$ cat src/rtl/pcs_pkg.sv
// Shared types and constants for the 64b/66b PCS transmit control slice.
package pcs_pkg;

  localparam int PCS_LANES        = 2;
  localparam int PCS_DATA_WIDTH   = 64;
  localparam int PCS_HEADER_WIDTH = 2;

  localparam logic [PCS_DATA_WIDTH-1:0] PCS_IDLE_DATA = 64'h0707070707070707;
  localparam logic [7:0]                PCS_IDLE_CTRL = 8'hFF;

  typedef enum logic [2:0] {
    ST_DOWN     = 3'd0,
    ST_DEBOUNCE = 3'd1,
    ST_ENC_WARM = 3'd2,
    ST_SEED     = 3'd3,
    ST_IDLE     = 3'd4,
    ST_DATA     = 3'd5,
    ST_FAULT    = 3'd6
  } pcs_tx_state_t;

endpackage

$ cat src/rtl/pcs_tx_sequencer_if.sv
// MAC handshake plus per-lane encoder/scrambler control bundle.
interface pcs_tx_sequencer_if #(
  parameter int LANES = pcs_pkg::PCS_LANES
);
  logic             MAC_VALID;
  logic             MAC_ACCEPT;
  logic [LANES-1:0] ENC_ERR;
  logic             ENABLE_ENCODER;
  logic             ENABLE_SCRAMBLER;
  logic             SCR_SEED_LOAD;
  logic             IDLE_INSERT;

  // master: the MAC and lane side; slave: the sequencer.
  modport master (
    output MAC_VALID, ENC_ERR,
    input  MAC_ACCEPT, ENABLE_ENCODER, ENABLE_SCRAMBLER, SCR_SEED_LOAD, IDLE_INSERT
  );

  modport slave (
    input  MAC_VALID, ENC_ERR,
    output MAC_ACCEPT, ENABLE_ENCODER, ENABLE_SCRAMBLER, SCR_SEED_LOAD, IDLE_INSERT
  );
endinterface

$ cat src/rtl/pcs_err_monitor.sv
// Encoder error monitor: windowed threshold detect plus saturating lifetime count.
module pcs_err_monitor import pcs_pkg::*; #(
  parameter int LANES      = PCS_LANES,
  parameter int ERR_WINDOW = 64,
  parameter int ERR_THRESH = 4
) (
  input  logic             clk,
  input  logic             rst_n,
  input  logic             active,
  input  logic             clr,
  input  logic [LANES-1:0] enc_err,
  output logic             fault_hit,
  output logic [7:0]       err_count
);

  localparam int WIN_W = $clog2(ERR_WINDOW);
  localparam int POP_W = $clog2(LANES + 1);
  localparam int CNT_W = $clog2(LANES * ERR_WINDOW + 1);

  logic [WIN_W-1:0] win_ctr;
  logic [CNT_W-1:0] win_cnt;
  logic [CNT_W-1:0] win_base;
  logic [CNT_W-1:0] win_sum;
  logic [POP_W-1:0] pop;

  function automatic logic [POP_W-1:0] popcount(input logic [LANES-1:0] v);
    logic [POP_W-1:0] n;
    n = '0;
    for (int i = 0; i < LANES; i++) n = n + POP_W'(v[i]);
    return n;
  endfunction

  function automatic logic [7:0] sat_add8(input logic [7:0] a, input logic [POP_W-1:0] b);
    logic [8:0] s;
    s = {1'b0, a} + 9'(b);
    return s[8] ? 8'hFF : s[7:0];
  endfunction

  // Window count includes the current cycle; a window-start cycle drops history.
  always_comb begin
    pop       = popcount(enc_err);
    win_base  = (win_ctr == '0) ? '0 : win_cnt;
    win_sum   = win_base + CNT_W'(pop);
    fault_hit = active && (32'(win_sum) >= 32'(ERR_THRESH));
  end

  always_ff @(posedge clk or negedge rst_n) begin
    if (!rst_n) begin
      win_ctr   <= '0;
      win_cnt   <= '0;
      err_count <= '0;
    end else begin
      err_count <= sat_add8(err_count, pop);
      if (clr) begin
        win_ctr <= '0;
        win_cnt <= '0;
      end else begin
        win_ctr <= win_ctr + WIN_W'(1);
        win_cnt <= active ? win_sum : '0;
      end
    end
  end

endmodule

$ cat src/rtl/pcs_tx_sequencer.sv
// PCS TX bring-up/run-time sequencer: READY debounce, encoder/scrambler sequencing,
// idle insertion until link-up, MAC handshake and encoder-error fault detection.
module pcs_tx_sequencer import pcs_pkg::*; #(
  parameter int LANES          = PCS_LANES,
  parameter int READY_DEBOUNCE = 16,
  parameter int ENC_LATENCY    = 2,
  parameter int IDLE_BLOCKS    = 8,
  parameter int ERR_WINDOW     = 64,
  parameter int ERR_THRESH     = 4
) (
  input  logic                TX_CLK,
  input  logic                RST_N,
  input  logic                READY,
  pcs_tx_sequencer_if.slave   bus,
  output logic                LINK_UP,
  output logic                FAULT,
  output logic [2:0]          STATE,
  output logic [7:0]          ERR_COUNT
);

  localparam int CNT_MAX0 = (READY_DEBOUNCE > ENC_LATENCY) ? READY_DEBOUNCE : ENC_LATENCY;
  localparam int CNT_MAX  = (CNT_MAX0 > IDLE_BLOCKS) ? CNT_MAX0 : IDLE_BLOCKS;
  localparam int CNT_W    = $clog2(CNT_MAX + 1);

  localparam logic [CNT_W-1:0] DEB_LAST  = CNT_W'(READY_DEBOUNCE - 1);
  localparam logic [CNT_W-1:0] WARM_LAST = CNT_W'(ENC_LATENCY - 1);
  localparam logic [CNT_W-1:0] IDLE_LAST = CNT_W'(IDLE_BLOCKS - 1);

  pcs_tx_state_t    state_q, state_d;
  logic [CNT_W-1:0] cnt_q, cnt_d;

  logic enc_en_q, scr_en_q, seed_q, idle_q, link_q, fault_q;
  logic mon_active, mon_clr, fault_hit;

  assign mon_active = (state_q == ST_ENC_WARM) || (state_q == ST_SEED) ||
                      (state_q == ST_IDLE)     || (state_q == ST_DATA);
  assign mon_clr    = (state_q == ST_DOWN);

  pcs_err_monitor #(
    .LANES      (LANES),
    .ERR_WINDOW (ERR_WINDOW),
    .ERR_THRESH (ERR_THRESH)
  ) u_err_monitor (
    .clk       (TX_CLK),
    .rst_n     (RST_N),
    .active    (mon_active),
    .clr       (mon_clr),
    .enc_err   (bus.ENC_ERR),
    .fault_hit (fault_hit),
    .err_count (ERR_COUNT)
  );

  always_comb begin
    state_d = state_q;
    cnt_d   = cnt_q + CNT_W'(1);
    case (state_q)
      ST_DOWN: begin
        cnt_d = '0;
        if (READY) state_d = ST_DEBOUNCE;
      end
      ST_DEBOUNCE: begin
        if (cnt_q == DEB_LAST) begin
          state_d = ST_ENC_WARM;
          cnt_d   = '0;
        end
      end
      ST_ENC_WARM: begin
        if (cnt_q == WARM_LAST) begin
          state_d = ST_SEED;
          cnt_d   = '0;
        end
      end
      ST_SEED: begin
        state_d = ST_IDLE;
        cnt_d   = '0;
      end
      ST_IDLE: begin
        if (cnt_q == IDLE_LAST) begin
          state_d = ST_DATA;
          cnt_d   = '0;
        end
      end
      ST_DATA:  cnt_d = '0;
      ST_FAULT: cnt_d = '0;
      default: begin
        state_d = ST_DOWN;
        cnt_d   = '0;
      end
    endcase
    // Loss of READY outranks a fault, which outranks the normal sequence.
    if (fault_hit) state_d = ST_FAULT;
    if (!READY) begin
      state_d = ST_DOWN;
      cnt_d   = '0;
    end
  end

  always_ff @(posedge TX_CLK or negedge RST_N) begin
    if (!RST_N) begin
      state_q <= ST_DOWN;
      cnt_q   <= '0;
    end else begin
      state_q <= state_d;
      cnt_q   <= cnt_d;
    end
  end

  // Outputs are decoded from the next state so they change on the same edge as STATE.
  always_ff @(posedge TX_CLK or negedge RST_N) begin
    if (!RST_N) begin
      enc_en_q <= 1'b0;
      scr_en_q <= 1'b0;
      seed_q   <= 1'b0;
      idle_q   <= 1'b0;
      link_q   <= 1'b0;
      fault_q  <= 1'b0;
    end else begin
      enc_en_q <= (state_d == ST_ENC_WARM) || (state_d == ST_SEED) ||
                  (state_d == ST_IDLE)     || (state_d == ST_DATA);
      scr_en_q <= (state_d == ST_SEED) || (state_d == ST_IDLE) || (state_d == ST_DATA);
      seed_q   <= (state_d == ST_SEED);
      idle_q   <= (state_d == ST_ENC_WARM) || (state_d == ST_SEED) || (state_d == ST_IDLE);
      link_q   <= (state_d == ST_DATA);
      fault_q  <= (state_d == ST_FAULT);
    end
  end

  // In DATA the idle mux must follow MAC_VALID in the same cycle: no buffering here.
  assign bus.MAC_ACCEPT       = link_q;
  assign bus.ENABLE_ENCODER   = enc_en_q;
  assign bus.ENABLE_SCRAMBLER = scr_en_q;
  assign bus.SCR_SEED_LOAD    = seed_q;
  assign bus.IDLE_INSERT      = idle_q | (link_q & ~bus.MAC_VALID);
  assign LINK_UP              = link_q;
  assign FAULT                = fault_q;
  assign STATE                = state_q;

endmodule

$ cat src/flat_wrapper.sv
// flat-port wrapper written by rule: the top's interface ports become plain ports
module pcs_tx_sequencer_flat import pcs_pkg::*;
#(
  parameter int LANES          = PCS_LANES,
  parameter int READY_DEBOUNCE = 16,
  parameter int ENC_LATENCY    = 2,
  parameter int IDLE_BLOCKS    = 8,
  parameter int ERR_WINDOW     = 64,
  parameter int ERR_THRESH     = 4
)
  (TX_CLK, RST_N, READY, LINK_UP, FAULT, STATE, ERR_COUNT, bus_MAC_VALID, bus_ENC_ERR, bus_MAC_ACCEPT, bus_ENABLE_ENCODER, bus_ENABLE_SCRAMBLER, bus_SCR_SEED_LOAD, bus_IDLE_INSERT);
  pcs_tx_sequencer_if #(.LANES(LANES)) bus_i ();
  input  logic TX_CLK;
  input  logic RST_N;
  input  logic READY;
  output logic LINK_UP;
  output logic FAULT;
  output logic [2:0] STATE;
  output logic [7:0] ERR_COUNT;
  input wire logic [$bits(bus_i.MAC_VALID)-1:0] bus_MAC_VALID;
  input wire logic [$bits(bus_i.ENC_ERR)-1:0] bus_ENC_ERR;
  output wire logic [$bits(bus_i.MAC_ACCEPT)-1:0] bus_MAC_ACCEPT;
  output wire logic [$bits(bus_i.ENABLE_ENCODER)-1:0] bus_ENABLE_ENCODER;
  output wire logic [$bits(bus_i.ENABLE_SCRAMBLER)-1:0] bus_ENABLE_SCRAMBLER;
  output wire logic [$bits(bus_i.SCR_SEED_LOAD)-1:0] bus_SCR_SEED_LOAD;
  output wire logic [$bits(bus_i.IDLE_INSERT)-1:0] bus_IDLE_INSERT;
  assign bus_i.MAC_VALID = bus_MAC_VALID;
  assign bus_i.ENC_ERR = bus_ENC_ERR;
  assign bus_MAC_ACCEPT = bus_i.MAC_ACCEPT;
  assign bus_ENABLE_ENCODER = bus_i.ENABLE_ENCODER;
  assign bus_ENABLE_SCRAMBLER = bus_i.ENABLE_SCRAMBLER;
  assign bus_SCR_SEED_LOAD = bus_i.SCR_SEED_LOAD;
  assign bus_IDLE_INSERT = bus_i.IDLE_INSERT;
  pcs_tx_sequencer #(.LANES(LANES), .READY_DEBOUNCE(READY_DEBOUNCE), .ENC_LATENCY(ENC_LATENCY), .IDLE_BLOCKS(IDLE_BLOCKS), .ERR_WINDOW(ERR_WINDOW), .ERR_THRESH(ERR_THRESH)) u_core (.TX_CLK(TX_CLK), .RST_N(RST_N), .READY(READY), .bus(bus_i), .LINK_UP(LINK_UP), .FAULT(FAULT), .STATE(STATE), .ERR_COUNT(ERR_COUNT));
endmodule
$ cat config.mk
export PLATFORM = asap7
export DESIGN_NAME = pcs_tx_sequencer_flat
export DESIGN_NICKNAME = d
export VERILOG_FILES = /design/src/rtl/pcs_pkg.sv /design/src/rtl/pcs_tx_sequencer_if.sv /design/src/rtl/pcs_err_monitor.sv /design/src/rtl/pcs_tx_sequencer.sv /design/src/flat_wrapper.sv
export SDC_FILE = /design/constraint.sdc
export NUM_CORES = 1
export LEC_CHECK = 0
export ABC_AREA = 0
export ABC_CLOCK_PERIOD_IN_PS = 330
export BUFFER_PORTS_ARGS = -buffer_cell BUFx2_ASAP7_75t_R
export CAP_MARGIN = 20
export CORE_ASPECT_RATIO = 1.2
export CORE_MARGIN = 1
export CORE_UTILIZATION = 55
export CORNER = BC
export DETAILED_ROUTE_END_ITERATION = 8
export PLACE_DENSITY_LB_ADDON = 0.05
export SLEW_MARGIN = 40
export SYNTH_ARGS = -nofsm -noshare
export SYNTH_HDL_FRONTEND = slang
export SYNTH_HIERARCHICAL = 1
export SYNTH_MINIMUM_KEEP_SIZE = 0
export SYNTH_SLANG_ARGS = --single-unit
$ cat constraint.sdc
# times in ps, capacitances in fF
create_clock -name TX_CLK -period 330 [get_ports TX_CLK]
set_clock_uncertainty 5 [all_clocks]
set_input_delay 66 -clock TX_CLK [delete_from_list [all_inputs] [get_ports TX_CLK]]
set_output_delay 66 -clock TX_CLK [all_outputs]
set_load 1 [all_outputs]
---- Word level (Yosys, flattened, before mapping) ----
Cells that the tools add are included.
operators by class
  reduce and logical (&&, ||, !) cells .... 12
  equal/unequal tests ..................... 14
  mux-type cells .......................... 16
  bitwise operators ....................... 3
  magnitude comparators ................... 1
  add/sub/neg operators ................... 5
operator list
  operator                                             count
  two-way mux 8 bit                                    4
  two-way mux 5 bit                                    4
  == test 3 bit, second input constant                 6
  one-hot mux 3 bit (6 select lines)                   1
  two-way mux 3 bit                                    5
  one-hot mux 5 bit (3 select lines)                   1
  == test 3 x 2 -> 1 bit, second input constant        4
  adder 8 x 2 -> 9 bit                                 1
  adder 8 x 2 -> 8 bit                                 1
  >= comparator 8 x 3 -> 1 bit, second input constant  1
  logical OR 1 bit                                     8
  adder 6 x 1 -> 6 bit, second input constant          1
  logical NOT 6 bit                                    1
  two-way mux 6 bit                                    1
  adder 5 x 1 -> 5 bit, second input constant          1
  == test 5 x 1 -> 1 bit, second input constant        1
  == test 5 x 3 -> 1 bit, second input constant        1
  == test 5 x 4 -> 1 bit, second input constant        1
  == test 3 x 1 -> 1 bit, second input constant        1
  logical NOT 3 bit                                    1
  adder 1 x 1 -> 2 bit                                 1
  OR reduction 2 bit                                   1
  bitwise AND 1 bit                                    1
  logical AND 1 bit                                    1
  other kinds (2)                                      2
storage, ports and cells
  output and inout port bits .............. 18
  flip-flop bits (word level) ............. 36

---- Logic depth before layout (Yosys ltp) ----
Gate-level depths: netlist of the first run.
  depth after elaboration ................. 11
  depth in mapped cells ................... 11

---- Cells and area by module ----
Netlist of the first run, hierarchy kept.
modules (own cells, without submodules)
  module            area each (sq um)  sequential area each (sq um)  cells an instance  instances
  pcs_err_monitor   16.330             8.340                         104                1
  pcs_tx_sequencer  12.291             5.307                         84                 1

---- Worst setup path before layout of the first run ----
OpenSTA, ideal clock, no wires.
  path kind ............................... register to register
  start ................................... register u_core.u_err_monitor.win_ctr[4]
  end ..................................... register u_core.scr_en_q, in the netlist u_core/bus.ENABLE_SCRAMBLER
  arrival ................................. 287.0 ps
  cell stages (with the launch flop) ...... 12
  slack ................................... 23.4 ps
  library setup time ...................... 14.6 ps
  required time ........................... 310.4 ps
  period minus slack after synthesis ...... 306.6 ps
  path through ............................ DFFASRHQNx1 AND4x1 AND3x1 OR2x2 FAx1 INVx2 OR3x2 OR3x1 OA211x2 AOI211x1 OA31x2 AO21x2
on the way
  cells in the longest elaborated chain, start to end .. 10
ends and longest elaborated chain
  element                                                  RTL line                 text
  from (decl)                                              pcs_err_monitor.sv:20    logic [WIN_W-1:0] win_ctr;
  from (signal assigned)                                   pcs_err_monitor.sv:58    win_ctr <= win_ctr + WIN_W'(1);
  logical NOT 6 bit (*)                                    pcs_err_monitor.sv:42    win_base = (win_ctr == '0) ? '0 : win_cnt;
  two-way mux 8 bit (*)                                    pcs_err_monitor.sv:42
  adder 8 x 2 -> 8 bit (*)                                 pcs_err_monitor.sv:43    win_sum = win_base + CNT_W'(pop);
  >= comparator 8 x 3 -> 1 bit (*)                         pcs_err_monitor.sv:44    fault_hit = active && (32'(win_sum) >= 32'(ERR_THRESH));
  logical AND 1 bit (*)                                    pcs_err_monitor.sv:44
  via u_core.fault_hit                                     pcs_tx_sequencer.sv:33   logic mon_active, mon_clr, fault_hit;
  two-way mux 3 bit (*)                                    pcs_tx_sequencer.sv:91   if (fault_hit) state_d = ST_FAULT;
  two-way mux 3 bit (*)                                    pcs_tx_sequencer.sv:92   if (!READY) begin
  via u_core.state_d[0]                                    pcs_tx_sequencer.sv:29   pcs_tx_state_t state_q, state_d;
  == test 3 x 2 -> 1 bit or == test 3 bit (tied branches)  pcs_tx_sequencer.sv:120  scr_en_q <= (state_d == ST_SEED) || (state_d == ST_IDLE) || (state_d == ST_DATA);
  logical OR 1 bit                                         pcs_tx_sequencer.sv:120
  logical OR 1 bit (*)                                     pcs_tx_sequencer.sv:120
  to (signal assigned)                                     pcs_tx_sequencer.sv:120
  to (decl)                                                pcs_tx_sequencer.sv:32   logic enc_en_q, scr_en_q, seed_q, idle_q, link_q, fault_q;
Mark *: on every way through the listed nets, which the timed path passes. The rest lies on a longest branch.

---- Worst setup path after layout of the first run ----
Ends and elaborated chain as after synthesis.

==> flow_summary_export.csv, run 1 <==
group,metric,value,unit
critical_path,r2r_slack,19,ps
critical_path,crit_type,"register to register",
critical_path,endpoint_kind,"register",
cells_and_area,drive_gt1_share,35.34,%
sta,setup_viol,0,
cells_and_area,nets,256,
synth,yosysSeqAreaShare,47.68,%
floorplan,start_util,57.94,%
routing,routedWlPerCell,1.416,um
grt,grt_start_max_net_pins,37,
synth,synthCells,188,
placement,place.gp.congestion,0.5385,
critical_path,cp.arrival,331,ps
critical_path,endpoint,"u_core/bus.ENABLE_SCRAMBLER",
sta,hold_viol,0,
cells_and_area,final-seq-area,13.65,sq um
grt,grt.total_usage,6.668,%
sta,min_period,311.2,ps
power,leakage,16.30,nW
floorplan,fp.dieH,9.902,um
power,ir_drop,2.648,mV
synth,ys_ff_latch,36,
clock_tree,postCtsSetupBuffers,0,
hold_path,min_path_type,"input pin to async pin",
clock_tree,htreeDepth,2,
clock_tree,post_cts_resized,0,
floorplan,core.rowCount,28,
synth,postSynthAreaPerCell,0.1522,sq um
clock_tree,clock_latency,38,ps
grt,grt_pass1_wl,750,um
synth,syn_area,28.62,sq um
synth,yosysWarnings,34,
sta,fin_setup_tns,0,ps
critical_path,ff2ff_path_depth,11,
clock_tree,clockBufferDepth,2,
sta,drv_slew,0,
clock_tree,root_buffer,"BUFx2",
critical_path,r2r_end,"u_core/bus.ENABLE_SCRAMBLER",
cells_and_area,fillCellCount,284,
routing,remaining_drc_errors,0,
sta,period_share,94.31,%
placement,hpwl,329.8,um
sta,worst_slew_pin_slew,123.3,ps
routing,dr.pass1.iters,2,
floorplan,dieArea,85.01,sq um
grt,grt_pass1_vias,1756,
clock_tree,cts_tree,"built",
synth,ys_types,32,
critical_path,startpoint_type,"register",
critical_path,r2r_start,"u_core/u_err_monitor/win_ctr[4]",
critical_path,cp_max_fo,5,
clock_tree,clkSinkCount,36,
routing,vias_per_cell,6.151,
grt,grt-ovfl-total,0,
clock_tree,hold_buffers,0,
routing,wirelength,432,um
power,p_per_area,11100,mW/mm^2
sta,fmax,3213,MHz
clock_tree,clk_pin_slew_worst_paths,25,ps
cells_and_area,syn_to_final_growth,17.73,%
floorplan,core,49.40,sq um
cells_and_area,final_cell_mix,"DFFASRHQNx1, TIEHIx1, BUFx2, INVx1, AND2x2",
routing,vias,1876,
floorplan,die-width,8.585,um
critical_path,crit_start,"u_core/u_err_monitor/win_ctr[4]",
routing,drtIter0Drc,16,
sta,grt_setup_unrepaired,"false",
critical_path,cp_data_required_time,350,ps
cells_and_area,multi_input_area,13.21,sq um
routing,drtAntennaViolNets,0,
sta,relSlewSlack,61.46,%
placement,post-place-ws,23.59,ps
cells_and_area,final_core_util,68.21,%
sta,layout_setup_ws,18.78,ps
cells_and_area,n_antenna_cell,0,
run_status,outcome,"completed",
floorplan,ioPinCount,24,
clock_tree,cts_made_buffers,5,
job,cap_viol_max_count,0,
placement,io_buffers,23,
flip-flops by register name (all words and copies together) (netlist names):
name                            cells
u_core/idle_q                       1
u_core/LINK_UP                      1
u_core/STATE                        3
u_core/bus.SCR_SEED_LOAD            1
u_core/FAULT                        1
u_core/bus.ENABLE_SCRAMBLER         1
u_core/u_err_monitor/win_cnt        8
u_core/bus.ENABLE_ENCODER           1
u_core/u_err_monitor/win_ctr        6
u_core/u_err_monitor/err_count      8
u_core/cnt_q                        5
layer usage:
metal / vias to the layer above / routed length [um] / track usage (%)
M5: 0 / 14 / 2.518
M1: 705 / - / -
M4: 16 / 34 / 2.226
M6: 0 / 0 / 0
M2: 1047 / 154 / 13.35
M7: - / 0 / 0
M3: 108 / 229 / 14.38
power by group:
| part | leakage (nW) | total (mW) | internal, mW | switching (mW) |
|---|---|---|---|---|
| Clock | 0.538 | 0.100 | 0.0463 | 0.0538 |
| Combinational | 12.0 | 0.115 | 0.0638 | 0.0509 |
| Sequential | 3.81 | 0.159 | 0.135 | 0.0241 |
| Total | 16.3 | 0.374 | 0.245 | 0.129 |
metrics by stage:
stage               hold slack (ps)  total power [mW]  area, sq um  instances
detailed placement            43.30            0.2777        32.95        297
CTS                           36.48            0.3762        33.69        305
finish                        36.35            0.3739        33.69        305
global route                  34.99            0.3889        33.69        305
global placement              41.63            0.2762        32.95        297
floorplan                     40.39            0.2475        30.11        222
critical path, cell delays in order, from the launching register on:
cell	delay, ps
DFFASRHQNx1	55
AND4x1	16
AND3x1	14
OR2x2	18
FAx1	30
INVx2	17
OR3x2	32
OR3x1	24
OA211x2	29
AOI211x1	12
OA31x2	28
AO21x2	16
worst min path at each step:
stage	depth (start not counted)	from	endpoint	slack, ps
after detailed placement	1	u_core/u_err_monitor/err_count[7]	u_core/u_err_monitor/err_count[7]	43
after CTS	2	READY	u_core/cnt_q[0]	36
after global placement	1	u_core/u_err_monitor/err_count[7]	u_core/u_err_monitor/err_count[7]	42
after floorplan	1	u_core/u_err_monitor/err_count[7]	u_core/u_err_monitor/err_count[7]	40
after global routing	2	READY	u_core/cnt_q[0]	35
final	1	RST_N	u_core/u_err_monitor/err_count[5]	36
area by class of cell:
cell class / instances / area share (%)
clock buffer: 7 / 1.990
clock inverter: 1 / 0.2164
inverter: 24 / 3.332
multi-input combinational: 121 / 39.20
sequential: 36 / 40.50
tap: 56 / 4.846
tie: 36 / 4.673
timing repair buffer: 24 / 5.236
cells by family after synthesis:
kind of cell,synth area share [%]
AND/OR/NAND/NOR,24.25
other,0.3057
flip-flops,47.68
AO/OA/AOI/OAI,14.88
XOR/XNOR,5.604
adder cells (fa/ha/maj),1.426
buffers and inverters,5.858
cells in the mapped netlist (all sizes together):
library cell,count,share of area (%)
XNOR2,4,2.2
INV,24,3.9
OA31,1,0.76
DFFASRHQN,36,48
NAND2,7,2.1
AND4,4,1.5
OR4,5,1.9
OA21,6,2.1
AO32,2,0.82
XOR2,6,3.4
AOI21,3,1.2
OA211,2,0.82
AND3,12,3.7
OR5,1,0.41
FA,2,1.4
AND2,17,5.2
OAI21,11,4.5
NOR2,4,1.2
BUF,5,1.9
AOI211,3,1.8
OR2,7,2.1
TIEHI,2,0.31
AO21,9,2.8
NOR3,2,2.0
OR3,13,4.1
(Power assumes the default switching activity.)
==> run 2: changes to the inputs <==
CORE_ASPECT_RATIO = 1.25   (was 1.2)
==> run 2 against run 1 <==
- utilization fell by 1.1 points
- routed wire length rose by 0.93%
- critical path depth did not move
- final cell count rose by 0.66%
- die area barely moved
- critical endpoint unchanged
- largest power group unchanged
==> flow_summary_export.csv, run 2 (synthesized netlist as in run 1, its figures left out) <==
group,metric,value,unit
sta,hold_viol,0,
routing,drtIter0Drc,26,
critical_path,crit_path_cell_trace,"AND4x1 -> AND3x1 -> OR2x2 -> FAx1 -> INVx2 -> OR3x2 -> OR3x1 -> OA211x2 -> AOI211x1 -> OA31x2 -> AO21x2",
placement,io_buffers,23,
hold_path,min_from,"READY",
power,ir_drop,2.175,mV
clock_tree,clkSinkCount,36,
sta,relSlewSlack,63.85,%
sta,drv_slew,0,
routing,routedWlPerCell,1.420,um
power,p_seq_share,42.4,%
sta,setup_viol,0,
sta,layout_setup_ws,20.09,ps
routing,route.m3.wl,229,um
grt,grt-ovfl-total,0,
power,p_per_area,11110,mW/mm^2
routing,dr.pass1.iters,2,
grt,grt.total_usage,6.823,%
grt,grt_pass1_wl,740,um
power,pwr-share-comb,30.5,%
critical_path,path_buf_inv,1,
critical_path,cp_max_fo,5,
cells_and_area,final_core_util,67.08,%
clock_tree,root_buffer,"BUFx2",
cells_and_area,nets,256,
cells_and_area,syn_to_final_growth,17.93,%
power,leakage,16.30,nW
power,swShare,34.66,%
critical_path,r2r_start,"u_core/u_err_monitor/win_ctr[2]",
clock_tree,hold_buffers,0,
clock_tree,clockBufferDepth,2,
routing,vias,1824,
placement,place.gp.congestion,0.5433,
floorplan,core.rowCount,29,
power,internal_power,245.1,uW
critical_path,cp.arrival,330,ps
clock_tree,htreeDepth,2,
critical_path,worst_path_largest_cell_delay,52,ps
grt,grt_pass1_vias,1703,
clock_tree,post_cts_resized,0,
critical_path,crit_type,"register to register",
run_status,outcome,"completed",
routing,remaining_drc_errors,0,
cells_and_area,drive_gt1_share,35.34,%
power,p_switching,130.0,uW
cells_and_area,final_cell_mix,"DFFASRHQNx1, TIEHIx1, BUFx2, INVx1, AND2x2",
cells_and_area,largest_registers,"u_core/u_err_monitor/err_count: 8 flops, u_core/u_err_monitor/win_cnt: 8 flops, u_core/u_err_monitor/win_ctr: 6 flops",
placement,hpwl,330.4,um
clock_tree,postCtsSetupBuffers,0,
cells_and_area,fillCellCount,269,
clock_tree,cts_tree,"built",
grt,grt_start_max_net_pins,37,
sta,worst_slew_pin_slew,115.7,ps
job,cap_viol_max_count,0,
routing,dr_wl_m4,29,um
sta,fin_setup_tns,0,ps
routing,vias_per_cell,5.941,
sta,fmax,3227,MHz
cells_and_area,final-seq-area,13.65,sq um
routing,drtAntennaViolNets,0,
critical_path,cp_slowest_cell,"DFFASRHQNx1",
clock_tree,clk_pin_slew_worst_paths,26,ps
cells_and_area,n_antenna_cell,0,
floorplan,die-width,8.452,um
critical_path,startpoint_type,"register",
power,p_clk_share,27.1,%
critical_path,crit_start,"u_core/u_err_monitor/win_ctr[2]",
sta,hold_ws,38.33,ps
cells_and_area,multi_input_area,13.21,sq um
critical_path,cp_data_required_time,351,ps
floorplan,dieArea,85.07,sq um
clock_tree,cts_made_buffers,5,
floorplan,start_util,56.88,%
sta,min_period,309.9,ps
cells_and_area,finalNonFillerCells,307,
hold_path,min_path_type,"input pin to register",
critical_path,path_delay_family,"simple AND/OR/NAND/NOR gates",
clock_tree,clock_latency,38,ps
placement,dpl.cell_count,299,
placement,post-place-ws,23.77,ps
floorplan,core,50.32,sq um
critical_path,endpoint_kind,"register",
floorplan,fp.dieH,10.07,um
sta,period_share,93.91,%
floorplan,ioPinCount,24,
routing,m2_length,164,um
routing,wirelength,436,um
sta,grt_setup_unrepaired,"false",
[run 2: worst paths after layout]
| check | end | slack, ps | depth (start not counted) |
|---|---|---|---|
| setup reg to reg | u_core/bus.ENABLE_SCRAMBLER | 20 | 11 |
| min in group asynchronous | u_core/u_err_monitor/err_count[5] | 39 | 1 |
| hold / removal | u_core/STATE[2] | 38 | 2 |
| setup / recovery | u_core/bus.ENABLE_SCRAMBLER | 20 | 11 |
| hold reg to reg | u_core/u_err_monitor/err_count[7] | 42 | 1 |
| max in group asynchronous | u_core/cnt_q[2] | 255 | 1 |
[run 2: power by group through the flow]
stage / clock network, mW / logic (mW) / registers (mW)
after floorplan: 0 / 0.0881 / 0.159
after global placement: 0 / 0.114 / 0.163
after detailed placement: 0 / 0.115 / 0.163
after CTS: 0.104 / 0.115 / 0.159
after global routing: 0.108 / 0.121 / 0.161
final: 0.102 / 0.114 / 0.159
[run 2: per-stage QoR]
stage,power (mW),area [sq um]
final,0.3751,33.75
after global routing,0.3898,33.75
after CTS,0.3780,33.75
after detailed placement,0.2776,33.01
after global placement,0.2766,33.01
after floorplan,0.2475,30.11
[run 2: final cells by class]
type,instances,area share (%)
clock inverter,1,0.2160
multi-input combinational,121,39.14
timing repair buffer,24,5.227
inverter,24,3.326
sequential,36,40.43
tie,36,4.665
clock buffer,7,1.987
tap,58,5.011
[run 2: layer usage]
layer / global-route usage (%) / vias to the layer above / part of all wire [%]
M1: - / 705 / -
M2: 13.99 / 1035 / 38
M3: 14.51 / 69 / 53
M4: 2.506 / 15 / 6.7
M5: 2.308 / 0 / 3.0
M6: 0 / 0 / 0
M7: 0 / - / 0
==> run 3: changes to the inputs <==
ABC_CLOCK_PERIOD_IN_PS = 334   (was 330)
HOLD_SLACK_MARGIN = 5.0   (was default)
clock period = 334 ps   (was 330 ps; I/O delays follow)
==> run 3 against run 2 <==
- flip-flop and latch count did not move
- non-clock buffer count did not move
- sequential share of layout area fell by 0.31 points
- first-iteration DRC count rose by 15%
- hold slack improved by 1.0 ps
- fmax fell by 0.37%
- final cell count did not move
- largest power group unchanged
==> flow_summary_export.csv, run 3 (synthesized netlist as in run 1, its figures left out) <==
group,metric,value,unit
grt,grt-ovfl-total,0,
power,p_switching,127.7,uW
sta,hold_ws,39.38,ps
routing,route.m3.wl,220,um
floorplan,start_util,56.88,%
critical_path,endpoint_kind,"register",
cells_and_area,syn_to_final_growth,18.85,%
grt,grt_util_m3,14.17,%
cells_and_area,final_cell_mix,"DFFASRHQNx1, TIEHIx1, BUFx2, INVx1, AND2x2",
floorplan,die-width,8.452,um
grt,busiest_layer,"M2",
routing,vias_per_cell,5.941,
routing,dr_wl_m4,30,um
grt,grt_pass1_wl,758,um
routing,routedWlPerCell,1.423,um
clock_tree,cts_made_buffers,5,
cells_and_area,fillCellCount,281,
clock_tree,clockBufferDepth,2,
routing,drtAntennaViolNets,0,
critical_path,worst_path_largest_cell_delay,55,ps
sta,period_share,93.13,%
hold_path,min_path_type,"input pin to register",
sta,hold_viol,0,
clock_tree,htreeDepth,2,
power,p_seq_share,39.5,%
placement,dpl.cell_count,299,
cells_and_area,nets,256,
sta,fin_setup_tns,0,ps
placement,placed_area,33.01,sq um
floorplan,ioPinCount,24,
critical_path,crit_type,"register to register",
critical_path,crit_path_cell_trace,"AND4x1 -> AND3x1 -> OR2x2 -> FAx1 -> INVx2 -> OR3x2 -> OR3x1 -> OA211x2 -> AOI211x1 -> OA31x2 -> AND2x2",
power,ir_drop,2.297,mV
clock_tree,cts_tree,"built",
clock_tree,clk_pin_slew_worst_paths,23,ps
critical_path,cp.arrival,332,ps
cells_and_area,fin_area,34.02,sq um
grt,grt.total_usage,7.073,%
cells_and_area,drive_gt1_share,35.34,%
critical_path,path_buf_inv,1,
power,pwr-share-comb,28.4,%
floorplan,core.rowCount,29,
cells_and_area,final_core_util,67.60,%
clock_tree,root_buffer,"BUFx2",
grt,grt_start_max_net_pins,37,
job,cap_viol_max_count,0,
routing,dr.pass1.iters,4,
critical_path,cp_max_fo,5,
clock_tree,clkSinkCount,36,
critical_path,cp_slowest_cell,"DFFASRHQNx1",
sta,grt_setup_unrepaired,"false",
routing,wirelength,437,um
sta,setup_viol,0,
routing,m2_length,169,um
power,p_total,398.0,uW
placement,hpwl,327.8,um
floorplan,dieArea,85.07,sq um
sta,drv_slew,0,
placement,post-place-ws,28.09,ps
routing,vias,1824,
grt,m4_usage,2.406,%
critical_path,cp_data_required_time,355,ps
critical_path,path_delay_family,"simple AND/OR/NAND/NOR gates",
power,swShare,32.10,%
cells_and_area,finalNonFillerCells,307,
placement,io_buffers,23,
cells_and_area,largest_registers,"u_core/u_err_monitor/err_count: 8 flops, u_core/u_err_monitor/win_cnt: 8 flops, u_core/u_err_monitor/win_ctr: 6 flops",
cells_and_area,n_antenna_cell,0,
clock_tree,hold_buffers,0,
sta,fmax,3215,MHz
hold_path,hold_depth,2,
power,p_clk_share,32.1,%
placement,place.gp.congestion,0.5393,
critical_path,path_depth,11,
grt,use_m2,15.36,%
run_status,outcome,"completed",
power,leakage,16.59,nW
floorplan,fp.dieH,10.07,um
critical_path,r2r_start,"u_core/u_err_monitor/win_ctr[4]",
hold_path,min_from,"READY",
clock_tree,clock_latency,38,ps
critical_path,crit_start,"u_core/u_err_monitor/win_ctr[4]",
sta,worst_slew_pin_slew,116.6,ps
sta,relSlewSlack,63.58,%
power,internal_power,270.2,uW
critical_path,startpoint_type,"register",
power,p_per_area,11700,mW/mm^2
sta,min_period,311.1,ps
grt,grt_pass1_vias,1704,
critical_path,ff2ff_path_depth,11,
routing,drtIter0Drc,30,
routing,remaining_drc_errors,0,
floorplan,core,50.32,sq um
clock_tree,post_cts_resized,0,
clock_tree,postCtsSetupBuffers,0,
sta,layout_setup_ws,22.93,ps
-- run 3: cell types whose count changed in the layout (fill, tap and decap cells not counted) --
cell,delta
BUFx12,+1
BUFx2,-1
BUFx8,+1
INVx3,-1
-- run 3: power by group through the flow --
| stage | clock network [mW] | registers, mW | logic, mW |
|---|---|---|---|
| floorplan | 0 | 0.157 | 0.0870 |
| global placement | 0 | 0.161 | 0.113 |
| detailed placement | 0 | 0.161 | 0.113 |
| CTS | 0.130 | 0.157 | 0.114 |
| global route | 0.134 | 0.159 | 0.119 |
| finish | 0.128 | 0.157 | 0.113 |
-- run 3: routing by layer --
layer,part of all wire [%],vias up
M7,0,-
M1,-,705
M5,3.7,0
M2,39,1016
M4,6.9,19
M6,0,0
M3,50,84
-- run 3: area by class of cell --
| class | instances | area [sq um] | area share, % |
|---|---|---|---|
| multi-input combinational | 121 | 13.21 | 38.83 |
| sequential | 36 | 13.65 | 40.12 |
| clock buffer | 8 | 1.006 | 2.958 |
| tap | 58 | 1.691 | 4.972 |
| inverter | 24 | 1.123 | 3.300 |
| tie | 36 | 1.575 | 4.629 |
| timing repair buffer | 24 | 1.764 | 5.186 |
-- run 3: worst paths after layout --
kind / endpoint / slack, ps
worst max register to register: u_core/bus.SCR_SEED_LOAD / 23
min in group asynchronous: u_core/u_err_monitor/err_count[5] / 42
worst max-delay path: u_core/bus.SCR_SEED_LOAD / 23
max in group asynchronous: u_core/u_err_monitor/win_cnt[0] / 259
worst min register to register: u_core/u_err_monitor/err_count[7] / 43
worst min-delay path: u_core/cnt_q[0] / 39
